The PDK used here is ASAP7 with modified .lib files: the timing, capacitance and power values were changed, while the .lef, .gds and wire RC files are unchanged. All results below are for the modified .lib, and differ from what the original PDK gives.

==> src/rtl/pipe_ctrl_pkg.sv <==
// Shared definitions for the pipeline control unit: opcode/funct constants,
// ALU operation encodings and the per-instruction control bundle.
package pipe_ctrl_pkg;

  localparam logic [5:0] OP_RTYPE = 6'h00;
  localparam logic [5:0] OP_J     = 6'h02;
  localparam logic [5:0] OP_JAL   = 6'h03;
  localparam logic [5:0] OP_BEQ   = 6'h04;
  localparam logic [5:0] OP_LW    = 6'h23;
  localparam logic [5:0] OP_SW    = 6'h2b;

  localparam logic [5:0] FN_JR    = 6'h08;
  localparam logic [5:0] FN_JALR  = 6'h09;
  localparam logic [5:0] FN_MULT  = 6'h18;

  typedef enum logic [1:0] {
    ALU_ADD   = 2'b00,
    ALU_SUB   = 2'b01,
    ALU_RTYPE = 2'b10,
    ALU_ITYPE = 2'b11
  } alu_op_e;

  // Control bundle carried down the pipe; EX fields first, then MEM, then WB.
  typedef struct packed {
    logic    reg_dst;
    logic    alu_src;
    alu_op_e alu_op;
    logic    ra_write;
    logic    mul;
    logic    mem_read;
    logic    mem_write;
    logic    reg_write;
    logic    mem_to_reg;
  } ctrl_bundle_t;

  localparam ctrl_bundle_t CTRL_ZERO = '0;

  function automatic logic [5:0] ex_bits(input ctrl_bundle_t c);
    return {c.reg_dst, c.alu_src, c.alu_op, c.ra_write, c.mul};
  endfunction

  function automatic logic [1:0] mem_bits(input ctrl_bundle_t c);
    return {c.mem_read, c.mem_write};
  endfunction

  function automatic logic [1:0] wb_bits(input ctrl_bundle_t c);
    return {c.reg_write, c.mem_to_reg};
  endfunction

endpackage

==> src/rtl/pipe_ctrl_unit_decode.sv <==
// Pure combinational ID-stage decoder: control bundle, destination register
// and the control-transfer / source-usage flags used by the hazard logic.
module ctrl_decode
  import pipe_ctrl_pkg::*;
#(
  parameter int RA_W   = 5,
  parameter int RA_REG = 31
) (
  input  logic [5:0]      op_i,
  input  logic [5:0]      funct_i,
  input  logic [RA_W-1:0] rt_i,
  input  logic [RA_W-1:0] rd_i,
  output ctrl_bundle_t    ctrl_o,
  output logic [RA_W-1:0] dst_o,
  output logic            jump_o,
  output logic            jump_r_o,
  output logic            beq_o,
  output logic            use_rt_o
);

  localparam logic [RA_W-1:0] RA_DST = RA_W'(RA_REG);

  // Instruction decode table; instructions that write nothing report dst 0.
  always_comb begin
    ctrl_o   = CTRL_ZERO;
    dst_o    = '0;
    jump_o   = 1'b0;
    jump_r_o = 1'b0;
    beq_o    = 1'b0;
    use_rt_o = 1'b0;
    case (op_i)
      OP_RTYPE: begin
        ctrl_o.reg_dst   = 1'b1;
        ctrl_o.alu_op    = ALU_RTYPE;
        ctrl_o.reg_write = 1'b1;
        dst_o            = rd_i;
        use_rt_o         = 1'b1;
        case (funct_i)
          FN_JR: begin
            jump_r_o         = 1'b1;
            ctrl_o.reg_write = 1'b0;
            dst_o            = '0;
          end
          FN_JALR: begin
            jump_r_o        = 1'b1;
            ctrl_o.ra_write = 1'b1;
            dst_o           = RA_DST;
          end
          FN_MULT: begin
            ctrl_o.mul       = 1'b1;
            ctrl_o.reg_write = 1'b0;
            dst_o            = '0;
          end
          default: begin
            dst_o = rd_i;
          end
        endcase
      end
      OP_BEQ: begin
        ctrl_o.alu_op = ALU_SUB;
        beq_o         = 1'b1;
        use_rt_o      = 1'b1;
      end
      OP_J: begin
        jump_o = 1'b1;
      end
      OP_JAL: begin
        jump_o           = 1'b1;
        ctrl_o.ra_write  = 1'b1;
        ctrl_o.reg_write = 1'b1;
        dst_o            = RA_DST;
      end
      OP_LW: begin
        ctrl_o.mem_read   = 1'b1;
        ctrl_o.mem_to_reg = 1'b1;
        ctrl_o.alu_src    = 1'b1;
        ctrl_o.reg_write  = 1'b1;
        dst_o             = rt_i;
      end
      OP_SW: begin
        ctrl_o.mem_write = 1'b1;
        ctrl_o.alu_src   = 1'b1;
        use_rt_o         = 1'b1;
      end
      default: begin
        ctrl_o.alu_src   = 1'b1;
        ctrl_o.reg_write = 1'b1;
        ctrl_o.alu_op    = ALU_ITYPE;
        dst_o            = rt_i;
      end
    endcase
  end

endmodule

==> src/rtl/pipe_ctrl_unit.sv <==
// Pipelined control and hazard unit for the 5-stage MIPS core.
// Optional build macro PIPE_CTRL_FORWARD_EN adds fwd_a/fwd_b forwarding
// selects and relaxes the RAW stall to load-use and branch-operand hazards.
module pipe_ctrl_unit
  import pipe_ctrl_pkg::*;
#(
  parameter int MUL_LAT = 4,
  parameter int RA_W    = 5,
  parameter int RA_REG  = 31
) (
  input  logic            clk,
  input  logic            rst,
  input  logic [5:0]      id_op,
  input  logic [5:0]      id_funct,
  input  logic [RA_W-1:0] id_rs,
  input  logic [RA_W-1:0] id_rt,
  input  logic [RA_W-1:0] id_rd,
  input  logic            eq,
  output logic            pc_write,
  output logic            ifid_write,
  output logic            if_flush,
  output logic            pc_src,
  output logic            jump,
  output logic            jump_r,
  output logic [5:0]      ex_ctrl,
  output logic [1:0]      mem_ctrl,
  output logic [1:0]      wb_ctrl,
  output logic [RA_W-1:0] ex_dst,
  output logic [RA_W-1:0] mem_dst,
  output logic [RA_W-1:0] wb_dst,
  output logic            mul_busy
`ifdef PIPE_CTRL_FORWARD_EN
  ,
  output logic [1:0]      fwd_a,
  output logic [1:0]      fwd_b
`endif
);

  localparam logic [3:0] MUL_INIT = 4'(MUL_LAT - 1);

  ctrl_bundle_t    id_ctrl;
  logic [RA_W-1:0] id_dst;
  logic            id_jump, id_jump_r, id_beq, id_use_rt;

  ctrl_bundle_t    ex_ctrl_q, ex_ctrl_d;
  logic [RA_W-1:0] ex_dst_q, ex_dst_d;
  logic [1:0]      mem_ctrl_q, mem_ctrl_d;
  logic [1:0]      mem_wb_q, mem_wb_d;
  logic [RA_W-1:0] mem_dst_q, mem_dst_d;
  logic [1:0]      wb_ctrl_q, wb_ctrl_d;
  logic [RA_W-1:0] wb_dst_q, wb_dst_d;
  logic [3:0]      mul_cnt_q, mul_cnt_d;
`ifdef PIPE_CTRL_FORWARD_EN
  logic [RA_W-1:0] ex_rs_q, ex_rs_d;
  logic [RA_W-1:0] ex_rt_q, ex_rt_d;
`endif

  logic mul_stall, hz_stall, load_use, br_haz, raw_haz;
  logic ex_nz, mem_nz, ex_rs_m, ex_rt_m, mem_rs_m, mem_rt_m, is_br;

  ctrl_decode #(
    .RA_W   (RA_W),
    .RA_REG (RA_REG)
  ) u_decode (
    .op_i     (id_op),
    .funct_i  (id_funct),
    .rt_i     (id_rt),
    .rd_i     (id_rd),
    .ctrl_o   (id_ctrl),
    .dst_o    (id_dst),
    .jump_o   (id_jump),
    .jump_r_o (id_jump_r),
    .beq_o    (id_beq),
    .use_rt_o (id_use_rt)
  );

  // Hazard detection: compare ID sources against EX and MEM destinations.
  always_comb begin
    mul_stall = (mul_cnt_q != 4'd0);
    ex_nz     = (ex_dst_q != '0);
    mem_nz    = (mem_dst_q != '0);
    ex_rs_m   = (ex_dst_q == id_rs);
    ex_rt_m   = (ex_dst_q == id_rt);
    mem_rs_m  = (mem_dst_q == id_rs);
    mem_rt_m  = (mem_dst_q == id_rt);
    is_br     = id_beq | id_jump_r;
    load_use  = ex_ctrl_q.mem_read & ex_nz & (ex_rs_m | (id_use_rt & ex_rt_m));
    br_haz    = is_br & (
                  (ex_ctrl_q.reg_write & ex_nz & (ex_rs_m | (id_beq & ex_rt_m))) |
                  (mem_ctrl_q[1] & mem_nz & (mem_rs_m | (id_beq & mem_rt_m))));
    raw_haz   = (ex_ctrl_q.reg_write & ex_nz & (ex_rs_m | (id_use_rt & ex_rt_m))) |
                (mem_wb_q[1] & mem_nz & (mem_rs_m | (id_use_rt & mem_rt_m)));
`ifdef PIPE_CTRL_FORWARD_EN
    hz_stall  = load_use | br_haz;
`else
    hz_stall  = load_use | br_haz | raw_haz;
`endif
  end

  // Fetch enables and control transfer; reset, then stalls, take priority.
  always_comb begin
    pc_write   = 1'b0;
    ifid_write = 1'b0;
    if_flush   = 1'b0;
    pc_src     = 1'b0;
    jump       = 1'b0;
    jump_r     = 1'b0;
    if (rst) begin
      pc_write = 1'b0;
    end else if (mul_stall || hz_stall) begin
      ifid_write = 1'b0;
    end else begin
      pc_write   = 1'b1;
      ifid_write = 1'b1;
      pc_src     = id_beq & eq;
      jump       = id_jump;
      jump_r     = id_jump_r;
      if_flush   = (id_beq & eq) | id_jump | id_jump_r;
    end
  end

  // Next-state of the stage registers and the multiplier countdown.
  always_comb begin
    ex_ctrl_d  = ex_ctrl_q;
    ex_dst_d   = ex_dst_q;
    mem_ctrl_d = mem_bits(ex_ctrl_q);
    mem_wb_d   = wb_bits(ex_ctrl_q);
    mem_dst_d  = ex_dst_q;
    wb_ctrl_d  = mem_wb_q;
    wb_dst_d   = mem_dst_q;
    mul_cnt_d  = 4'd0;
`ifdef PIPE_CTRL_FORWARD_EN
    ex_rs_d    = ex_rs_q;
    ex_rt_d    = ex_rt_q;
`endif
    if (mul_stall) begin
      // mult keeps EX; a bubble drains into MEM
      mul_cnt_d  = mul_cnt_q - 4'd1;
      mem_ctrl_d = 2'b00;
      mem_wb_d   = 2'b00;
      mem_dst_d  = '0;
    end else if (hz_stall) begin
      ex_ctrl_d = CTRL_ZERO;
      ex_dst_d  = '0;
`ifdef PIPE_CTRL_FORWARD_EN
      ex_rs_d   = '0;
      ex_rt_d   = '0;
`endif
    end else begin
      ex_ctrl_d = id_ctrl;
      ex_dst_d  = id_dst;
      mul_cnt_d = id_ctrl.mul ? MUL_INIT : 4'd0;
`ifdef PIPE_CTRL_FORWARD_EN
      ex_rs_d   = id_rs;
      ex_rt_d   = id_rt;
`endif
    end
  end

  // Stage registers with synchronous reset.
  always_ff @(posedge clk) begin
    if (rst) begin
      ex_ctrl_q  <= CTRL_ZERO;
      ex_dst_q   <= '0;
      mem_ctrl_q <= 2'b00;
      mem_wb_q   <= 2'b00;
      mem_dst_q  <= '0;
      wb_ctrl_q  <= 2'b00;
      wb_dst_q   <= '0;
      mul_cnt_q  <= 4'd0;
`ifdef PIPE_CTRL_FORWARD_EN
      ex_rs_q    <= '0;
      ex_rt_q    <= '0;
`endif
    end else begin
      ex_ctrl_q  <= ex_ctrl_d;
      ex_dst_q   <= ex_dst_d;
      mem_ctrl_q <= mem_ctrl_d;
      mem_wb_q   <= mem_wb_d;
      mem_dst_q  <= mem_dst_d;
      wb_ctrl_q  <= wb_ctrl_d;
      wb_dst_q   <= wb_dst_d;
      mul_cnt_q  <= mul_cnt_d;
`ifdef PIPE_CTRL_FORWARD_EN
      ex_rs_q    <= ex_rs_d;
      ex_rt_q    <= ex_rt_d;
`endif
    end
  end

`ifdef PIPE_CTRL_FORWARD_EN
  // Operand forwarding selects for the EX stage; EX/MEM beats MEM/WB.
  always_comb begin
    fwd_a = 2'b00;
    fwd_b = 2'b00;
    if (mem_wb_q[1] && mem_nz && (mem_dst_q == ex_rs_q)) begin
      fwd_a = 2'b10;
    end else if (wb_ctrl_q[1] && (wb_dst_q != '0) && (wb_dst_q == ex_rs_q)) begin
      fwd_a = 2'b01;
    end else begin
      fwd_a = 2'b00;
    end
    if (mem_wb_q[1] && mem_nz && (mem_dst_q == ex_rt_q)) begin
      fwd_b = 2'b10;
    end else if (wb_ctrl_q[1] && (wb_dst_q != '0) && (wb_dst_q == ex_rt_q)) begin
      fwd_b = 2'b01;
    end else begin
      fwd_b = 2'b00;
    end
  end
`endif

  assign ex_ctrl  = ex_bits(ex_ctrl_q);
  assign mem_ctrl = mem_ctrl_q;
  assign wb_ctrl  = wb_ctrl_q;
  assign ex_dst   = ex_dst_q;
  assign mem_dst  = mem_dst_q;
  assign wb_dst   = wb_dst_q;
  assign mul_busy = mul_stall;

endmodule

==> config.mk <==
export PLATFORM = asap7
export DESIGN_NAME = pipe_ctrl_unit
export DESIGN_NICKNAME = d
export VERILOG_FILES = /design/src/rtl/pipe_ctrl_pkg.sv /design/src/rtl/pipe_ctrl_unit_decode.sv /design/src/rtl/pipe_ctrl_unit.sv
export SDC_FILE = /design/constraint.sdc
export NUM_CORES = 1
export LEC_CHECK = 0
export BUFFER_PORTS_ARGS = -buffer_cell BUFx4_ASAP7_75t_R
export CAP_MARGIN = 5
export CORE_MARGIN = 2.5
export CORE_UTILIZATION = 35
export CORNER = WC
export CTS_CLUSTER_DIAMETER = 50
export CTS_CLUSTER_SIZE = 20
export DETAILED_ROUTE_END_ITERATION = 12
export PLACE_DENSITY = 0.67
export SETUP_SLACK_MARGIN = 10.0
export SYNTH_ARGS = -nofsm -noshare
export SYNTH_HDL_FRONTEND = slang
export SYNTH_HIERARCHICAL = 1
export SYNTH_MINIMUM_KEEP_SIZE = 0
export SYNTH_SLANG_ARGS = --single-unit
export WC_NLDM_LIB_FILES = /design/modified/asap7sc7p5t_AO_RVT_SS_nldm_211120.lib /design/modified/asap7sc7p5t_INVBUF_RVT_SS_nldm_220122.lib /design/modified/asap7sc7p5t_OA_RVT_SS_nldm_211120.lib /design/modified/asap7sc7p5t_SIMPLE_RVT_SS_nldm_211120.lib /design/modified/asap7sc7p5t_SEQ_RVT_SS_nldm_220123.lib
==> constraint.sdc <==
# times in ps, capacitances in fF
create_clock -name clk -period 451 [get_ports clk]
set_input_delay 45.1 -clock clk [delete_from_list [all_inputs] [get_ports clk]]
set_output_delay 45.1 -clock clk [all_outputs]
set_load 0.5 [all_outputs]
==> asap7_excerpts/config.mk <==
# Excerpt of asap7/config.mk
# The design's config.mk overrides what is set with ?=.
export DONT_USE_CELLS          = *x1p*_ASAP7* *xp*_ASAP7*
export DONT_USE_CELLS          += SDF* ICG*
export IO_PLACER_H             ?= M4
export IO_PLACER_V             ?= M5
export MIN_ROUTING_LAYER       ?= M2
export MIN_CLK_ROUTING_LAYER   ?= M4
export MAX_ROUTING_LAYER       ?= M7
==> asap7_excerpts/tech.lef <==
# Excerpt of asap7/lef/asap7_tech_1x_201209.lef
LAYER M1
  TYPE ROUTING ;
  DIRECTION VERTICAL ;
  PITCH 0.036 ;
  WIDTH 0.018 ;
END M1
LAYER M2
  TYPE ROUTING ;
  DIRECTION HORIZONTAL ;
  WIDTH 0.018 ;
  PITCH 0.045 0.036 ;
END M2
LAYER M3
  TYPE ROUTING ;
  DIRECTION VERTICAL ;
  PITCH 0.036 ;
  WIDTH 0.018 ;
END M3
LAYER M4
  TYPE ROUTING ;
  DIRECTION HORIZONTAL ;
  PITCH 0.048 ;
  WIDTH 0.024 ;
END M4
LAYER M5
  TYPE ROUTING ;
  DIRECTION VERTICAL ;
  PITCH 0.048 ;
  WIDTH 0.024 ;
END M5
LAYER M6
  TYPE ROUTING ;
  DIRECTION HORIZONTAL ;
  PITCH 0.064 ;
  WIDTH 0.032 ;
END M6
LAYER M7
  TYPE ROUTING ;
  DIRECTION VERTICAL ;
  PITCH 0.064 ;
  WIDTH 0.032 ;
  TYPE ROUTING ;
  DIRECTION VERTICAL ;
END M7
# Excerpt of asap7/lef/asap7sc7p5t_28_R_1x_220121a.lef
SITE asap7sc7p5t
  CLASS CORE ;
  SIZE 0.054 BY 0.270 ;
END asap7sc7p5t
==> asap7_excerpts/setRC.tcl <==
# Excerpt of asap7/setRC.tcl
# kohm/um and fF/um, for estimates until the routed wires are extracted.
set_layer_rc -layer M2 -resistance 4.62311E-02 -capacitance 1.84542E-01
set_layer_rc -layer M3 -resistance 3.63251E-02 -capacitance 1.53955E-01
set_layer_rc -layer M4 -resistance 2.03083E-02 -capacitance 1.89434E-01
set_layer_rc -layer M5 -resistance 1.93005E-02 -capacitance 1.71593E-01
set_layer_rc -layer M6 -resistance 1.18619E-02 -capacitance 1.76146E-01
set_layer_rc -layer M7 -resistance 1.25311E-02 -capacitance 1.47030E-01
set_wire_rc -signal -resistance 3.23151E-02 -capacitance 1.73323E-01
set_wire_rc -clock -resistance 5.13971E-02 -capacitance 1.44549E-01
==> asap7_excerpts/modified/cells.lib <==
/* modified .lib: these are not the original PDK's values */
/* An excerpt, not the whole library; the values are the modified ones that the flow read. Cells:
   for some kinds of gate, the type with the most total area after synthesis of the first run. It
   also covers part of the worst setup path after layout of the first run. Delay tables are given
   for some arcs of that path, cut to the rows and columns near its slews and loads. Of an arc's
   conditions, only those that set its delay on the path are kept. The other tables are samples, cut
   to their first index points. Units and nominal conditions, the same in each file, are given once.
   Other cells, attributes and tables are omitted. */
/* /design/modified/asap7sc7p5t_AO_RVT_SS_nldm_211120.lib (modified) */
library (asap7sc7p5t_AO_RVT_SS_nldm_211120) {
  delay_model : table_lookup;
  capacitive_load_unit (1,ff);
  leakage_power_unit : "1pW";
  time_unit : "1ps";
  voltage_unit : "1V";
  input_threshold_pct_fall : 50;
  input_threshold_pct_rise : 50;
  nom_voltage : 0.63;
  output_threshold_pct_fall : 50;
  output_threshold_pct_rise : 50;
  slew_lower_threshold_pct_fall : 10;
  slew_lower_threshold_pct_rise : 10;
  slew_upper_threshold_pct_fall : 90;
  slew_upper_threshold_pct_rise : 90;
  lu_table_template (delay_template_7x7_x1) {
    variable_1 : input_net_transition;
    variable_2 : total_output_net_capacitance;
  }
  cell (AO31x2_ASAP7_75t_R) {
    area : 0.23328;
    pin (Y) {
      direction : output;
      function : "(A1 * A2 * A3) + (B)";
      max_capacitance : 92.16;
      timing () {
        related_pin : "B";
        timing_sense : positive_unate;
        timing_type : combinational;
        when : "(A1 * A2 * !A3)";
        cell_rise (delay_template_7x7_x1) {
          index_1 ("10, 20, 40, 80");
          index_2 ("1.44, 2.88, 5.76");
          values ( \
            "24.9058, 29.4304, 37.0695", \
            "27.4654, 31.9771, 39.6023", \
            "32.7195, 37.3583, 44.9759", \
            "41.9435, 46.5922, 54.3816" \
          );
        }
      }
    }
    pin (A1) {
      direction : input;
      capacitance : 1.04535;
    }
    pin (A2) {
      direction : input;
      capacitance : 0.971255;
    }
    pin (A3) {
      direction : input;
      capacitance : 0.96174;
    }
    pin (B) {
      direction : input;
      capacitance : 0.876404;
    }
  }
  cell (AO32x1_ASAP7_75t_R) {
    area : 0.11664;
    leakage_power () {
      value : 1410.34;
    }
    pin (Y) {
      direction : output;
      function : "(A1 * A2 * A3) + (B1 * B2)";
      max_capacitance : 46.08;
    }
    pin (A1) {
      direction : input;
      capacitance : 0.476318;
    }
    pin (A2) {
      direction : input;
      capacitance : 0.390511;
    }
    pin (A3) {
      direction : input;
      capacitance : 0.439777;
    }
    pin (B1) {
      direction : input;
      capacitance : 0.4237;
    }
    pin (B2) {
      direction : input;
      capacitance : 0.380556;
    }
  }
}
/* /design/modified/asap7sc7p5t_INVBUF_RVT_SS_nldm_220122.lib (modified) */
library (asap7sc7p5t_INVBUF_RVT_SS_nldm_211120) {
  lu_table_template (delay_template_7x7_x1) {
    variable_1 : input_net_transition;
    variable_2 : total_output_net_capacitance;
  }
  power_lut_template (power_template_7x7_x1) {
    variable_1 : input_transition_time;
    variable_2 : total_output_net_capacitance;
  }
  cell (BUFx6f_ASAP7_75t_R) {
    area : 0.1458;
    leakage_power () {
      value : 6223.48;
    }
    pin (Y) {
      direction : output;
      function : "A";
      max_capacitance : 184.32;
      timing () {
        related_pin : "A";
        timing_sense : positive_unate;
        timing_type : combinational;
        cell_fall (delay_template_7x7_x1) {
          index_1 ("20, 40");
          index_2 ("5.76, 11.52, 23.04");
          values ( \
            "34.7679, 40.8651, 51.66", \
            "42.2239, 48.2892, 59.0454" \
          );
        }
      }
      internal_power () {
        related_pin : "A";
        rise_power (power_template_7x7_x1) {
          index_1 ("5, 10, 20");
          index_2 ("2.88, 5.76");
          values ( \
            "0.279319, 0.291206", \
            "0.276048, 0.287695", \
            "0.268045, 0.277686" \
          );
        }
      }
    }
    pin (A) {
      direction : input;
      capacitance : 1.11924;
    }
  }
  cell (INVx1_ASAP7_75t_R) {
    area : 0.04374;
    leakage_power () {
      value : 749.587;
    }
    pin (Y) {
      direction : output;
      function : "!A";
      max_capacitance : 46.08;
      timing () {
        related_pin : "A";
        timing_sense : negative_unate;
        timing_type : combinational;
        cell_rise (delay_template_7x7_x1) {
          index_1 ("5, 10, 20");
          index_2 ("0.72, 1.44, 2.88");
          values ( \
            "9.14115, 13.4534, 21.9684", \
            "10.7691, 15.1111, 23.6358", \
            "13.9932, 18.4265, 26.9704" \
          );
        }
      }
    }
    pin (A) {
      direction : input;
      capacitance : 0.613492;
    }
  }
}
/* /design/modified/asap7sc7p5t_OA_RVT_SS_nldm_211120.lib (modified) */
library (asap7sc7p5t_OA_RVT_SS_nldm_211120) {
  lu_table_template (delay_template_7x7_x1) {
    variable_1 : input_net_transition;
    variable_2 : total_output_net_capacitance;
  }
  cell (OA33x2_ASAP7_75t_R) {
    area : 0.1458;
    leakage_power () {
      value : 2137.54;
    }
    pin (Y) {
      direction : output;
      function : "(A1 * B1) + (A1 * B2) + (A1 * B3) + (A2 * B1) + (A2 * B2) + (A2 * B3) + (A3 * B1) + (A3 * B2) + (A3 * B3)";
      max_capacitance : 92.16;
      timing () {
        related_pin : "A1";
        timing_sense : positive_unate;
        timing_type : combinational;
        cell_rise (delay_template_7x7_x1) {
          index_1 ("5, 10, 20");
          index_2 ("1.44, 2.88, 5.76");
          values ( \
            "31.8675, 37.0828, 46.0126", \
            "33.1636, 38.3748, 47.282", \
            "35.5155, 40.7273, 49.624" \
          );
        }
      }
    }
    pin (A1) {
      direction : input;
      capacitance : 0.484979;
    }
    pin (A2) {
      direction : input;
      capacitance : 0.456229;
    }
    pin (A3) {
      direction : input;
      capacitance : 0.51918;
    }
    pin (B1) {
      direction : input;
      capacitance : 0.517481;
    }
    pin (B2) {
      direction : input;
      capacitance : 0.497359;
    }
    pin (B3) {
      direction : input;
      capacitance : 0.554145;
    }
  }
}
/* /design/modified/asap7sc7p5t_SIMPLE_RVT_SS_nldm_211120.lib (modified) */
library (asap7sc7p5t_SIMPLE_RVT_SS_nldm_211120) {
  lu_table_template (delay_template_7x7_x1) {
    variable_1 : input_net_transition;
    variable_2 : total_output_net_capacitance;
  }
  power_lut_template (power_template_7x7_x1) {
    variable_1 : input_transition_time;
    variable_2 : total_output_net_capacitance;
  }
  cell (AND2x2_ASAP7_75t_R) {
    area : 0.08748;
    leakage_power () {
      value : 3455.44;
    }
    pin (Y) {
      direction : output;
      function : "(A * B)";
      max_capacitance : 92.16;
    }
    pin (A) {
      direction : input;
      capacitance : 0.61307;
    }
    pin (B) {
      direction : input;
      capacitance : 0.671832;
    }
  }
  cell (AND3x1_ASAP7_75t_R) {
    area : 0.08748;
    pin (Y) {
      direction : output;
      function : "(A * B * C)";
      max_capacitance : 46.08;
      timing () {
        related_pin : "B";
        timing_sense : positive_unate;
        timing_type : combinational;
        cell_fall (delay_template_7x7_x1) {
          index_1 ("20, 40");
          index_2 ("0.72, 1.44, 2.88");
          values ( \
            "23.2238, 26.7194, 33.099", \
            "28.6411, 32.2316, 38.6267" \
          );
        }
      }
    }
    pin (A) {
      direction : input;
      capacitance : 0.751675;
    }
    pin (B) {
      direction : input;
      capacitance : 0.700252;
    }
    pin (C) {
      direction : input;
      capacitance : 0.69917;
    }
  }
  cell (NAND2x1_ASAP7_75t_R) {
    area : 0.08748;
    leakage_power () {
      value : 1478.86;
    }
    pin (Y) {
      direction : output;
      function : "(!A) + (!B)";
      max_capacitance : 46.08;
      timing () {
        related_pin : "A";
        timing_sense : negative_unate;
        timing_type : combinational;
        cell_rise (delay_template_7x7_x1) {
          index_1 ("5, 10");
          index_2 ("0.72, 1.44, 2.88");
          values ( \
            "15.5491, 20.4795, 30.1325", \
            "17.257, 22.2298, 31.9229" \
          );
        }
      }
    }
    pin (A) {
      direction : input;
      capacitance : 1.09138;
    }
    pin (B) {
      direction : input;
      capacitance : 1.09084;
    }
  }
  cell (NOR2x1_ASAP7_75t_R) {
    area : 0.08748;
    leakage_power () {
      value : 973.822;
    }
    pin (Y) {
      direction : output;
      function : "(!A * !B)";
      max_capacitance : 46.08;
      timing () {
        related_pin : "A";
        timing_sense : negative_unate;
        timing_type : combinational;
        cell_rise (delay_template_7x7_x1) {
          index_1 ("5, 10");
          index_2 ("0.72, 1.44, 2.88");
          values ( \
            "14.0841, 18.7807, 28.0714", \
            "15.7326, 20.464, 29.7929" \
          );
        }
      }
    }
    pin (A) {
      direction : input;
      capacitance : 1.07183;
    }
    pin (B) {
      direction : input;
      capacitance : 1.08945;
    }
  }
  cell (OR3x1_ASAP7_75t_R) {
    area : 0.08748;
    leakage_power () {
      value : 1706.47;
    }
    pin (Y) {
      direction : output;
      function : "(A) + (B) + (C)";
      max_capacitance : 46.08;
      timing () {
        related_pin : "A";
        timing_sense : positive_unate;
        timing_type : combinational;
        cell_rise (delay_template_7x7_x1) {
          index_1 ("5, 10, 20");
          index_2 ("0.72, 1.44, 2.88");
          values ( \
            "18.2883, 22.9213, 31.7993", \
            "19.9462, 24.6021, 33.5218", \
            "23.2526, 27.8837, 36.7021" \
          );
        }
      }
    }
    pin (A) {
      direction : input;
      capacitance : 0.763359;
    }
    pin (B) {
      direction : input;
      capacitance : 0.710155;
    }
    pin (C) {
      direction : input;
      capacitance : 0.710879;
    }
  }
  cell (XOR2x2_ASAP7_75t_R) {
    area : 0.16038;
    leakage_power () {
      value : 3851.09;
    }
    pin (Y) {
      direction : output;
      function : "(A * !B) + (!A * B)";
      max_capacitance : 92.16;
      timing () {
        related_pin : "B";
        timing_sense : negative_unate;
        timing_type : combinational;
        when : "A";
        cell_rise (delay_template_7x7_x1) {
          index_1 ("80, 160");
          index_2 ("1.44, 2.88, 5.76");
          values ( \
            "72.6315, 78.8212, 89.5693", \
            "87.2003, 93.4601, 104.189" \
          );
        }
      }
      internal_power () {
        related_pin : "B";
        when : "!A";
        rise_power (power_template_7x7_x1) {
          index_1 ("5, 10, 20");
          index_2 ("1.44, 2.88, 5.76");
          values ( \
            "0.0923568, 0.0951817, 0.0983565", \
            "0.0917898, 0.0945009, 0.0977016", \
            "0.0910234, 0.0936265, 0.0967665" \
          );
        }
      }
    }
    pin (A) {
      direction : input;
      capacitance : 1.09296;
    }
    pin (B) {
      direction : input;
      capacitance : 1.16249;
    }
  }
}
/* /design/modified/asap7sc7p5t_SEQ_RVT_SS_nldm_220123.lib (modified) */
library (asap7sc7p5t_SEQ_RVT_SS_nldm_220123) {
  lu_table_template (delay_template_7x7) {
    variable_1 : input_net_transition;
    variable_2 : total_output_net_capacitance;
  }
  power_lut_template (passive_power_template_7x1) {
    variable_1 : input_transition_time;
  }
  cell (DFFHQNx1_ASAP7_75t_R) {
    area : 0.2916;
    leakage_power () {
      value : 4439.02;
    }
    pin (QN) {
      direction : output;
      function : "IQN";
      max_capacitance : 46.08;
      timing () {
        related_pin : "CLK";
        timing_sense : non_unate;
        timing_type : rising_edge;
        cell_fall (delay_template_7x7) {
          index_1 ("40, 80, 160");
          index_2 ("2.88, 5.76");
          values ( \
            "136.446, 161.791", \
            "150.577, 175.919", \
            "170.42, 195.763" \
          );
        }
      }
    }
    pin (CLK) {
      direction : input;
      capacitance : 0.562764;
      internal_power () {
        when : "(!D * !QN)";
        fall_power (passive_power_template_7x1) {
          index_1 ("5, 10");
          values ( \
            "0.455815, 0.453691" \
          );
        }
      }
    }
    pin (D) {
      direction : input;
      capacitance : 0.661155;
    }
    ff (IQN,IQNN) {
      clocked_on : "CLK";
      next_state : "!D";
    }
  }
}
# results with the modified .lib
== Yosys cells after proc, flatten, opt, wreduce, memory -nomap -nowiden ==
Cells that the tools add are included.
Storage, ports and cells
  bits in registers: 35
  input port bits: 30
  output and inout bits: 32
  logic and storage cells: 101
Cells by class
  $add $sub $neg: 1
  reductions and logical operators: 13
  equal/unequal tests: 12
  muxes and demuxes: 33
  bitwise operators: 26
Operators with widths (count)
  $mux 1: 23
  $eq 5x5->1: 4
  $and 1x1->1: 15
  $pmux 5 s3: 1
  $eq 6x2->1 const B: 2
  $eq 6x4->1 const B: 2
  $eq 6x6->1 const B: 2
  $or 1x1->1: 11
  $mux 10: 1
  $pmux 5 s2: 1
  $reduce_bool 5->1: 2
  $reduce_or 2->1: 4
  $reduce_or 4->1: 2
  $eq 6x3->1 const B: 1
  $eq 6x5->1 const B: 1
  $logic_not 6->1: 1
  $pmux 2 s3: 1
  $reduce_or 3->1: 2
  $mux 5: 1
  $mux 2: 2
  $mux 4: 1
  $pmux 1 s2: 2
  $reduce_bool 4->1: 1
  $sub 4x1->4 const B: 1
  $logic_or 1x1->1: 1

== Logic depth before layout (Yosys ltp) ==
Gate-level depths: netlist of the first run.
  word-level depth: 12
  mapped depth: 11

== Modules after synthesis ==
The synthesis of the first run kept the hierarchy.
By module, submodules not included
  pipe_ctrl_unit: cells an instance 183, area an instance 25.705 µm², seq. area each 10.206 µm², instances 1
  ctrl_decode: cells an instance 53, area an instance 5.555 µm², seq. area each 0.000 µm², instances 1

== Least setup slack after synthesis of the first run ==
OpenSTA, ideal clock, no wires.
  path kind: register to output
  start: reg ex_dst_q[1] (netlist: ex_dst[1])
  end: out pc_write
  setup slack: -7.9 ps
  path buffers: 2
  stages on the path, launching flop included: 8
  data arrival time: 413.8 ps
  path through: DFFHQNx1 > XOR2x2 > AND5x1 > AO31x2 > AOI221x1 > BUFx6f > AND2x2 > BUFx2
On the way
  cells in the longest elaborated chain, start to end: 11
  elaborated cells between the ends (all ways): 20
RTL lines
  from (decl): line pipe_ctrl_unit.sv:46  | logic [RA_W-1:0] ex_dst_q, ex_dst_d;
  from (signal assigned): line pipe_ctrl_unit.sv:177  | ex_dst_q <= ex_dst_d;
  $eq 5x5->1: line pipe_ctrl_unit.sv:83  | ex_rt_m = (ex_dst_q == id_rt);
  $and 1x1->1: line pipe_ctrl_unit.sv:89  | (ex_ctrl_q.reg_write & ex_nz & (ex_rs_m | (id_beq & ex_rt_m))) |
  $or 1x1->1: line pipe_ctrl_unit.sv:89
  $and 1x1->1: line pipe_ctrl_unit.sv:89
  $or 1x1->1: line pipe_ctrl_unit.sv:89
  $and 1x1->1: line pipe_ctrl_unit.sv:88  | br_haz = is_br & (
  $or 1x1->1: line pipe_ctrl_unit.sv:96  | hz_stall = load_use | br_haz | raw_haz;
  $or 1x1->1 *: line pipe_ctrl_unit.sv:96
  $logic_or 1x1->1 *: line pipe_ctrl_unit.sv:110  | end else if (mul_stall || hz_stall) begin
  $mux 1 * (2 in a row)
  to (decl): line pipe_ctrl_unit.sv:19  | output logic pc_write,
Every way passes the cells marked *; elsewhere a longest branch is shown, timed or not.

== Worst setup path in the final report of the first run ==
  start: reg ex_dst_q[2] (netlist: ex_dst[2])
  end: out if_flush
On the way
  cells in the longest elaborated chain, start to end: 11
  elaborated cells between the ends (all ways): 20
RTL lines
  $eq 5x5->1: line pipe_ctrl_unit.sv:83
  $and 1x1->1: line pipe_ctrl_unit.sv:89
  $or 1x1->1: line pipe_ctrl_unit.sv:89
  $and 1x1->1: line pipe_ctrl_unit.sv:89
  $or 1x1->1: line pipe_ctrl_unit.sv:89
  $and 1x1->1: line pipe_ctrl_unit.sv:88
  $or 1x1->1: line pipe_ctrl_unit.sv:96
  $or 1x1->1 *: line pipe_ctrl_unit.sv:96
  $logic_or 1x1->1 *: line pipe_ctrl_unit.sv:110
  $mux 1 *: line pipe_ctrl_unit.sv:110
  $mux 1 *: line pipe_ctrl_unit.sv:108  | if (rst) begin
  to (decl): line pipe_ctrl_unit.sv:21  | output logic if_flush,
Marks and branches as above.

== Use of the excerpt's cells after synthesis of the first run ==
Cells by type
  DFFHQNx1: count 35, area of all instances 10.206 µm²
  BUFx6f: count 21, area of all instances 3.062 µm²
  XOR2x2: count 13, area of all instances 2.085 µm²
  AO32x1: count 17, area of all instances 1.983 µm²
  NOR2x1: count 22, area of all instances 1.925 µm²
  INVx1: count 40, area of all instances 1.750 µm²
  AND2x2: count 7, area of all instances 0.612 µm²
  AND3x1: count 7, area of all instances 0.612 µm²
  AO31x2: count 2, area of all instances 0.467 µm²
  OA33x2: count 2, area of all instances 0.292 µm²
  NAND2x1: count 3, area of all instances 0.262 µm²
  OR3x1: count 3, area of all instances 0.262 µm²
  types not in the excerpt (27): count 64, area of all instances 7.742 µm²
  total: count 236, area of all instances 31.260 µm²

== Slew, load and delay along the final worst setup path of the first run ==
Loads are pin plus wire capacitance. Wire resistance can move a delay away from a plain table lookup.
Start of the path
  path kind: register to output
  launch clock arrival: 91.6 ps
Arc by arc
  DFFHQNx1: pins CLK->QN, edge in and out rise->fall, wire delay to the input 0.0 ps, input slew 70.3 ps, output load 3.62 fF, arc delay 153.5 ps, arrival at the output 245.1 ps
  XOR2x2: pins B->Y, edge in and out fall->rise, wire delay to the input 0.2 ps, input slew 84.1 ps, output load 0.68 fF, arc delay 70.1 ps, arrival at the output 315.5 ps
  AND5x1: pins A->Y, edge in and out rise->rise, wire delay to the input 0.0 ps, input slew 17.2 ps, output load 0.98 fF, arc delay 48.2 ps, arrival at the output 363.7 ps
  AO31x2: pins B->Y, edge in and out rise->rise, wire delay to the input 0.1 ps, input slew 24.6 ps, output load 0.91 fF, arc delay 27.0 ps, arrival at the output 390.8 ps
  AOI221x1: pins A1->Y, edge in and out rise->fall, wire delay to the input 0.1 ps, input slew 12.2 ps, output load 1.20 fF, arc delay 20.7 ps, arrival at the output 411.5 ps
  BUFx6f: pins A->Y, edge in and out fall->fall, wire delay to the input 0.1 ps, input slew 30.6 ps, output load 7.16 fF, arc delay 39.5 ps, arrival at the output 451.2 ps
  AND3x1: pins B->Y, edge in and out fall->fall, wire delay to the input 1.7 ps, input slew 22.8 ps, output load 1.11 fF, arc delay 25.9 ps, arrival at the output 478.8 ps
  BUFx4f: pins A->Y, edge in and out fall->fall, wire delay to the input 0.1 ps, input slew 15.4 ps, output load 0.90 fF, arc delay 28.8 ps, arrival at the output 507.7 ps
End of the path
  data arrival time: 507.8 ps
  required time: 405.9 ps
  setup slack: -101.9 ps

# results with the modified .lib
==> results.sh, run 1 <==
export IMPL_synth_top_area_share_pct=32.6
export IMPL_maxCapViolCount=0
export IMPL_synth_seq_cells=35
export IMPL_dp_hpwl_um=593
export IMPL_io_pins=62
export IMPL_syn_inst=236
export IMPL_area_growth_pct=26.2
export IMPL_cts_tree="done"
export IMPL_start_util_pct=36.2
export IMPL_die_area_um2=209
export IMPL_hold_viol_final=0
export IMPL_violations="setup timing"
export IMPL_grt_start_max_net_pins=19
export IMPL_p_leak_nw=621
export IMPL_stdcell_area_um2=39.5
export IMPL_htree_levels=2
export IMPL_diodes=0
export IMPL_layout_nets=339
export IMPL_yosysSeqAreaShare_pct=32.6
export IMPL_dp_cells=349
export IMPL_vias=2178
export IMPL_path_clk_slew_ps=70
export IMPL_cp_required_ps=406
export IMPL_cts_buffer_depth=2
export IMPL_drt_antenna_violating_nets=0
export IMPL_wl_per_cell_um=1.82
export IMPL_setup_viol=23
export IMPL_cp_arrival_ps=508
export IMPL_fin_util_pct=45.7
export IMPL_core_area_um2=86.3
export IMPL_synthTopCellsByArea="DFFHQNx1, BUFx6f, XOR2x2"
export IMPL_grt_pass1_vias=2125
export IMPL_viasPerCell=5.76
export IMPL_die_x_um=14.5
export IMPL_numPortBuffers=61
export IMPL_post_route_period_util_pct=123
export IMPL_criticalPathCategory="flop to output port"
export IMPL_hold_path_class="input port to flop"
export IMPL_path_max_fanout=8
export IMPL_cts_buffers=5
export IMPL_layout_min_cycle_time_ps=553
export IMPL_rsz0062_at_grt="true"
export IMPL_r2r_end="ex_dst[2]$_SDFFE_PP0N_"
export IMPL_start_kind="flop"
export IMPL_timing_rr_start="mem_dst[4]$_SDFF_PP0_"
export IMPL_cp_end_kind="output port"
export IMPL_drtIter0Drc=53
export IMPL_power_density_nw_per_um2=6370
export IMPL_ys_warn_count=33
export IMPL_crit_path_start="ex_dst[2]$_SDFFE_PP0N_"
export IMPL_rrSetupSlack_ps=-48
export IMPL_m2_length_um=258
export IMPL_die_h_um=14.5
export IMPL_route_m3_wl_um=300
export IMPL_totalWireLength_um=687
export IMPL_synth_nets=266
export IMPL_maxSlewHeadroom_pct=61.9
export IMPL_rr_worst_depth=9
export IMPL_first_pass_iters=4
export IMPL_wl_m4_um=94
export IMPL_clock_sinks=35
export IMPL_tns_ps=-1217
export IMPL_post_dp_cell_area_um2=36.6
export IMPL_async_reset_ff_share_pct=0
export IMPL_grt_pass1_wl_um=1080
export IMPL_avgSynthCellArea_um2=0.132
export IMPL_synth_cell_types=39
export IMPL_finalMaxSlewViolations=0
export IMPL_yosysTopAreaCell="DFFHQNx1"
export IMPL_grt_overflow=0
export IMPL_ir_worst_vdd_mv=1.41
export IMPL_fin_ws_ps=-102
export IMPL_status="complete, but fails checks"
export IMPL_endpoint="if_flush"
export IMPL_drcViolationCount=0
export IMPL_worstMarginPinSlew_ps=122
export IMPL_grtUsageTotal_pct=4.04
export IMPL_drive_above_1_share_pct=51.9
export IMPL_finClkSkew_ps=10.5
export IMPL_cts_root_buf="BUFx2"
export IMPL_clkLatencyLatePin_ps=92
export IMPL_instances_no_fill=378
export IMPL_gp_congestion=0.533
export IMPL_rows=34
export IMPL_syn_area_um2=31.3
export IMPL_synth_ff_type="DFFHQNx1"
export IMPL_fmax_ghz=1.81
## worst min-delay path by stage
stage	startpoint	end	slack (ps)	depth (start not counted)
final	id_op[3]	ex_ctrl_q[2]$_SDFFE_PP0N_	9	3
after global placement	rst	wb_dst[2]$_SDFF_PP0_	93	2
after floorplan	rst	wb_ctrl[0]$_SDFF_PP0_	79	2
after global routing	id_rt[1]	ex_dst[1]$_SDFFE_PP0N_	0.09	3
after CTS	id_rd[3]	ex_dst[3]$_SDFFE_PP0N_	0.01	3
after detailed placement	rst	wb_dst[3]$_SDFF_PP0_	94	2
## metal layers
layer  global-route usage (%)  vias to the layer above  part of all wire (%)
M1                          -                      907                     -
M2                       7.99                     1116                    38
M3                       7.42                      125                    44
M4                       3.18                       30                    14
M5                       1.31                        0                   4.8
M6                          0                        0                     0
M7                          0                        -                     0
## flip-flops by register name, summed over array words and instances (netlist names)
name	count
mul_cnt_q	4
ex_dst	5
wb_dst	5
mem_ctrl	2
mem_wb_q	2
ex_ctrl	6
wb_ctrl	2
mem_dst	5
ex_ctrl_q	4
## synthesized netlist by cell type, drive strengths merged (2+ instances only)
| library cell | n |
|---|---|
| AND2 | 7 |
| AO221 | 5 |
| OA33 | 2 |
| AND3 | 13 |
| AOI21 | 5 |
| AND5 | 4 |
| BUF | 38 |
| OR3 | 3 |
| AO31 | 2 |
| NAND2 | 4 |
| XOR2 | 18 |
| DFFHQN | 35 |
| NOR2 | 25 |
| AO32 | 17 |
| OR2 | 2 |
| INV | 40 |
| AND4 | 4 |
## worst max-delay path, stage by stage (launching register included)
cell and delay [ps]:
DFFHQNx1 154, XOR2x2 70, AND5x1 48, AO31x2 27
AOI221x1 21, BUFx6f 40, AND3x1 26, BUFx4f 29
## power by group
part	switching [mW]	internal (mW)	leakage, nW	total, mW
Clock	0.0290	0.0104	10.5	0.0394
Sequential	0.0111	0.0971	131	0.108
Combinational	0.0530	0.0499	480	0.103
Total	0.0931	0.157	621	0.251
## cell type report
class / count / area (um2)
Multi-Input combinational cell: 123 / 15.0
Inverter: 40 / 1.76
Clock inverter: 2 / 0.175
Fill cell: 462 / 46.8
Timing Repair Buffer: 104 / 9.87
Tap cell: 68 / 1.98
Clock buffer: 6 / 0.481
Sequential cell: 35 / 10.2
## per-stage QoR
stage | total power [mW] | worst slack (ps) | hold WS (ps)
global route | 0.263 | -123 | 0.0904
finish | 0.251 | -102 | 8.83
floorplan | 0.195 | -3.89 | 78.5
detailed placement | 0.208 | -27.6 | 93.5
global placement | 0.207 | -24.0 | 92.6
CTS | 0.251 | -101 | 0.0114
## cells by family after synthesis
family	share of synthesized area [%]
AOI/OAI and AO/OA	17.1
and+or+nand+nor	20.1
DFF	32.6
buffers and inverters	20.2
xor gates and xnor gates	9.98
## placed cells by master, fill, tap and decap left out, types with 6 or more instances in the layout
master / instances
NOR2x1: 22
BUFx3: 6
BUFx4: 55
AND2x2: 6
INVx1: 39
AO32x1: 17
BUFx6f: 7
DFFHQNx1: 35
BUFx2: 39
AND3x1: 7
XOR2x2: 13
## what timing repair did
item                                    CTS  global route
cloned                                    1             0
setup buffers                             9             1
pin swaps                                12             3
gates resized for setup                  15             7
endpoints found under the setup margin   23            25
hold buffers                              4             6
hold endpoints to repair                 12            10
Power figures use the tool's default switching activity.
==> run 2: changes to the inputs <==
SETUP_SLACK_MARGIN = unset   (was 10.0)
# results with the modified .lib
==> run 2 against run 1 <==
The flow still finishes with violations (setup timing). Die area is the same. Highest routed layer unchanged. Largest cell class unchanged. Combinational power is essentially flat. Via count grew 0.64%. Hold slack gained 0.069 ps. Count of clock-buffer cells in the layout is the same. Critical path depth is the same.
==> results.sh, run 2 (synthesized netlist as in run 1, its figures left out) <==
export IMPL_m2_length_um=260
export IMPL_totalWireLength_um=689
export IMPL_dp_hpwl_um=593
export IMPL_clock_sinks=35
export IMPL_layout_commonest_cell="BUFx4"
export IMPL_viasPerCell=5.80
export IMPL_fin_util_pct=45.6
export IMPL_p_leak_nw=617
export IMPL_hold_viol_final=0
export IMPL_drive_above_1_share_pct=51.6
export IMPL_fillers=463
export IMPL_hp_start="id_op[3]"
export IMPL_cts_tree="done"
export IMPL_diodes=0
export IMPL_layout_common_cells="BUFx4, BUFx2, INVx1"
export IMPL_worstMarginPinSlew_ps=122
export IMPL_maxCapViolCount=0
export IMPL_setup_viol=23
export IMPL_cp_end_kind="output port"
export IMPL_die_h_um=14.5
export IMPL_gp_congestion=0.533
export IMPL_crit_buf_inv=2
export IMPL_htree_levels=2
export IMPL_io_pins=62
export IMPL_criticalPathCategory="flop to output port"
export IMPL_cts_buffers=5
export IMPL_crit_family="flip-flops"
export IMPL_core_area_um2=86.3
export IMPL_crit_path_start="ex_dst[2]$_SDFFE_PP0N_"
export IMPL_post_route_period_util_pct=123
export IMPL_violations="setup timing"
export IMPL_cts_root_buf="BUFx2"
export IMPL_rsz0062_at_grt="true"
export IMPL_timing_rr_start="mem_dst[4]$_SDFF_PP0_"
export IMPL_max_stage_delay_ps=154
export IMPL_layout_min_cycle_time_ps=554
export IMPL_drcViolationCount=0
export IMPL_first_pass_iters=3
export IMPL_path_clk_slew_ps=71
export IMPL_vias=2192
export IMPL_grt_pass1_vias=2125
export IMPL_cp_arrival_ps=508
export IMPL_route_m3_wl_um=300
export IMPL_finalMaxSlewViolations=0
export IMPL_maxSlewHeadroom_pct=62.0
export IMPL_finClkSkew_ps=10.8
export IMPL_cp_required_ps=406
export IMPL_hold_path_class="input port to flop"
export IMPL_rows=34
export IMPL_cp_slowest_cell="DFFHQNx1"
export IMPL_start_kind="flop"
export IMPL_instances_no_fill=378
export IMPL_start_util_pct=36.2
export IMPL_wl_per_cell_um=1.82
export IMPL_area_growth_pct=25.9
export IMPL_power_density_nw_per_um2=6370
export IMPL_status="complete, but fails checks"
export IMPL_ir_worst_vdd_mv=1.41
export IMPL_drtIter0Drc=52
export IMPL_multi_input_area_um2=15.0
export IMPL_seq_area_um2=10.2
export IMPL_die_x_um=14.5
export IMPL_dp_cells=349
export IMPL_fmax_ghz=1.81
export IMPL_drt_antenna_violating_nets=0
export IMPL_cts_buffer_depth=2
export IMPL_grt_pass1_wl_um=1080
export IMPL_grtUsageTotal_pct=4.04
export IMPL_clkLatencyLatePin_ps=92
export IMPL_grt_start_max_net_pins=19
export IMPL_worstPathCellList="XOR2x2 > AND5x1 > AO31x2 > AOI221x1 > BUFx6f > AND3x1 > BUFx4f"
export IMPL_layout_nets=339
export IMPL_die_area_um2=209
export IMPL_tns_ps=-1217
export IMPL_fin_ws_ps=-103
export IMPL_grt_overflow=0
export IMPL_wl_m4_um=95
export IMPL_largest_reg_flops=6
export IMPL_path_max_fanout=8
export IMPL_numPortBuffers=61
[run 2: repair_timing]
item,4_1_cts,5_1_grt
setup buffers,9,1
hold buffers,4,6
pin swaps,12,3
endpoints found under the hold margin,12,10
gates resized for setup,15,3
setup endpoints to repair,23,23
cloned,1,0
[run 2: cell type report]
class                           instances  area share, %
Clock buffer                            6           1.22
Clock inverter                          2          0.445
Inverter                               40           4.45
Multi-Input combinational cell        123           38.1
Sequential cell                        35           25.9
Tap cell                               68           5.04
Timing Repair Buffer                  104           24.9
[run 2: final timing paths]
path | to | slack (ps) | cells after the start
worst max-delay path | if_flush | -103 | 7
worst min-delay path | ex_ctrl_q[2]$_SDFFE_PP0N_ | 9 | 3
worst max register to register | ex_dst[4]$_SDFFE_PP0N_ | -47 | 9
worst min register to register | wb_ctrl[0]$_SDFF_PP0_ | 95 | 1
[run 2: layer usage]
layer	GRT usage (%)	share of wire, %	up-vias
M5	1.31	4.8	0
M6	0	0	0
M4	3.18	14	34
M2	7.99	38	1121
M7	0	0	-
M3	7.42	44	130
M1	-	-	907
[run 2: worst reg2reg max path, stage delays in order (launching register included)]
cell and delay (ps):
DFFHQNx1 129, BUFx3 45, XOR2x2 43, AND2x2 28
OA211x2 45, OAI21x1 48, BUFx2 51, BUFx2 29
BUFx2 36, AO32x1 29
[run 2: report_power, final]
group	internal [mW]	switching [mW]	leakage, nW
Sequential	0.0971	0.0111	131
Combinational	0.0493	0.0529	476
Clock	0.0104	0.0291	10.5
Total	0.157	0.0930	617
[run 2: per-stage QoR]
step	area [um2]	hold WS (ps)	setup WS (ps)	power, mW
2_1_floorplan	31.4	78.5	-3.89	0.195
3_3_place_gp	36.6	92.6	-24.0	0.207
3_5_place_dp	36.6	93.5	-27.6	0.208
4_1_cts	38.6	0.0114	-101	0.251
5_1_grt	39.4	0.0904	-123	0.262
6_report	39.4	8.90	-103	0.251
==> run 3: changes to the inputs <==
SYNTH_HIERARCHICAL = unset   (was 1)
SYNTH_MINIMUM_KEEP_SIZE = unset   (was 0)
# results with the modified .lib
==> run 3 against run 2 <==
The flow still finishes with violations (setup timing). Maximum frequency is 7.7% lower. Sequential cell count shrank 2. Global-route usage is 0.086 points higher. Final cell count is 5.6% higher. Critical path depth unchanged. Worst setup slack got worse by 46 ps. Final area rose by 4.6%.
==> results.sh, run 3 <==
export IMPL_status="complete, but fails checks"
export IMPL_violations="setup timing"
export IMPL_clock_power_share_pct=13.8
export IMPL_cp_end_kind="output port"
export IMPL_viasPerCell=5.70
export IMPL_die_area_um2=201
export IMPL_endpoint="jump_r"
export IMPL_dp_hpwl_um=608
export IMPL_vias=2273
export IMPL_finClkSkew_ps=8.06
export IMPL_criticalPathCategory="flop to output port"
export IMPL_synth_most_common_cell="INVx1"
export IMPL_dp_worst_setup_slack_ps=-57.6
export IMPL_first_pass_iters=2
export IMPL_hold_depth=3
export IMPL_io_pins=62
export IMPL_synthTopCellsByArea="DFFHQNx1, OAI22x1, XNOR2x2"
export IMPL_drive_above_1_share_pct=51.7
export IMPL_hold_viol_final=0
export IMPL_drt_antenna_violating_nets=0
export IMPL_grt_overflow=0
export IMPL_clock_sinks=33
export IMPL_grt_pass1_vias=2174
export IMPL_layout_common_cells="BUFx4, BUFx2, INVx1"
export IMPL_diodes=0
export IMPL_power_density_nw_per_um2=6900
export IMPL_cts_buffer_depth=2
export IMPL_post_route_period_util_pct=133
export IMPL_synth_seq_cells=33
export IMPL_syn_area_um2=29.6
export IMPL_rr_worst_depth=9
export IMPL_synth_top_area_share_pct=32.6
export IMPL_totalWireLength_um=699
export IMPL_path_max_fanout=5
export IMPL_fin_ws_ps=-149
export IMPL_area_growth_pct=39.3
export IMPL_timing_rr_start="mem_dst[2]$_SDFF_PP0_"
export IMPL_synth_cell_types=38
export IMPL_rsz0062_at_grt="true"
export IMPL_rrSetupSlack_ps=-82
export IMPL_syn_inst=236
export IMPL_ir_worst_vdd_mv=1.75
export IMPL_maxSlewHeadroom_pct=29.9
export IMPL_crit_path_start="mem_dst[2]$_SDFF_PP0_"
export IMPL_grtUsageTotal_pct=4.13
export IMPL_synth_ff_type="DFFHQNx1"
export IMPL_start_kind="flop"
export IMPL_cts_buffers=5
export IMPL_p_switching_mw=0.110
export IMPL_clkLatencyLatePin_ps=85
export IMPL_drcViolationCount=0
export IMPL_yosysTopAreaCell="DFFHQNx1"
export IMPL_cp_arrival_ps=555
export IMPL_grt_start_max_net_pins=17
export IMPL_finalMaxSlewViolations=0
export IMPL_die_x_um=14.2
export IMPL_p_leak_nw=658
export IMPL_yosys_top_cells_count="INVx1, DFFHQNx1, BUFx2"
export IMPL_cp_required_ps=406
export IMPL_numPortBuffers=61
export IMPL_async_reset_ff_share_pct=0
export IMPL_rows=33
export IMPL_yosysSeqAreaShare_pct=32.6
export IMPL_largest_reg_flops=6
export IMPL_combinationalPowerShare_pct=48.8
export IMPL_start_util_pct=36.3
export IMPL_avgSynthCellArea_um2=0.125
export IMPL_path_clk_slew_ps=57
export IMPL_synth_nets=266
export IMPL_drtIter0Drc=20
export IMPL_grt_pass1_wl_um=1060
export IMPL_internal_power_mw=0.173
export IMPL_wl_per_cell_um=1.75
export IMPL_cts_tree="done"
export IMPL_p_total_mw=0.284
export IMPL_htree_levels=2
export IMPL_core_area_um2=81.3
export IMPL_switching_share_pct=38.8
export IMPL_layout_commonest_cell="BUFx4"
export IMPL_hold_slack_ps=8.88
export IMPL_fmax_ghz=1.67
export IMPL_layout_nets=363
export IMPL_die_h_um=14.2
export IMPL_seq_power_share_pct=37.4
export IMPL_worstMarginPinSlew_ps=224
export IMPL_layout_min_cycle_time_ps=600
export IMPL_maxCapViolCount=0
export IMPL_hold_path_class="input port to flop"
export IMPL_gp_congestion=0.559
export IMPL_setup_viol=22
export IMPL_cts_root_buf="BUFx2"
export IMPL_r2r_end="ex_ctrl_q[3]$_SDFFE_PP0N_"
export IMPL_ys_warn_count=1
==> run 3: cells by family after synthesis <==
logic type	count (synthesis)	share of synthesized area, %
simple gates	78	25.6
buf+inv	69	15.0
xor+xnor	16	8.68
flops	33	32.6
compound gates	40	18.2
==> run 3: critical path, cell delays in order, from the launching register on <==
cell and delay [ps]:
DFFHQNx1 161, XNOR2x2 78, OR5x1 81, AOI221x1 23, OR3x2 41, BUFx6f 40, NOR2x2 16, BUFx6f 27
==> run 3: worst min-delay path by stage <==
stage / startpoint / endpoint / slack, ps
final: rst / wb_dst[3]$_SDFF_PP0_ / 9
after global routing: id_rd[1] / ex_dst[1]$_SDFFE_PP0N_ / 4
after detailed placement: rst / wb_dst[3]$_SDFF_PP0_ / 91
after CTS: id_rd[4] / ex_dst[4]$_SDFFE_PP0N_ / 7
after floorplan: id_op[2] / ex_ctrl[5]$_SDFFE_PP0N_ / 64
after global placement: rst / wb_dst[3]$_SDFF_PP0_ / 90
==> run 3: layout make-up <==
cell class / instances / area [um2]
Clock buffer: 7 / 0.685
Fill cell: 446 / 40.1
Inverter: 42 / 1.87
Multi-Input combinational cell: 134 / 15.8
Sequential cell: 33 / 9.62
Tap cell: 66 / 1.92
Timing Repair Buffer: 117 / 11.3
==> run 3: metal layers <==
layer | track usage (%) | wire (um) | up-vias
M7 | 0 | 0 | -
M6 | 0 | 0 | 0
M5 | 1.74 | 44 | 0
M4 | 2.41 | 71 | 33
M3 | 7.65 | 306 | 111
M2 | 8.46 | 277 | 1164
M1 | - | - | 965
==> run 3: metrics by stage <==
stage               util (%)  instances  setup TNS, ps  cell area (um2)
finish                  50.6        399          -1905             41.2
global route            50.6        399          -2176             41.2
CTS                     49.6        395          -2034             40.3
detailed placement      47.7        381          -1007             38.8
global placement        47.7        381           -925             38.8
floorplan                  -        236          -58.3             29.7
==> run 3: power by group through the flow <==
stage	Combinational, mW	Clock, mW	Sequential (mW)
after floorplan	0.0909	0	0.108
after global placement	0.123	0	0.110
after detailed placement	0.123	0	0.110
after CTS	0.131	0.0398	0.107
after global routing	0.146	0.0418	0.107
final	0.139	0.0391	0.106
==> run 3: timing repair <==
| item | in CTS | in global routing |
|---|---|---|
| hold buffers | 1 | 0 |
| setup buffers | 5 | 5 |
| resized for setup | 16 | 13 |
| endpoints found under the hold margin | 8 | 0 |
| endpoints found under the setup margin | 22 | 23 |
| cloned | 1 | 0 |
| pin swaps | 5 | 4 |
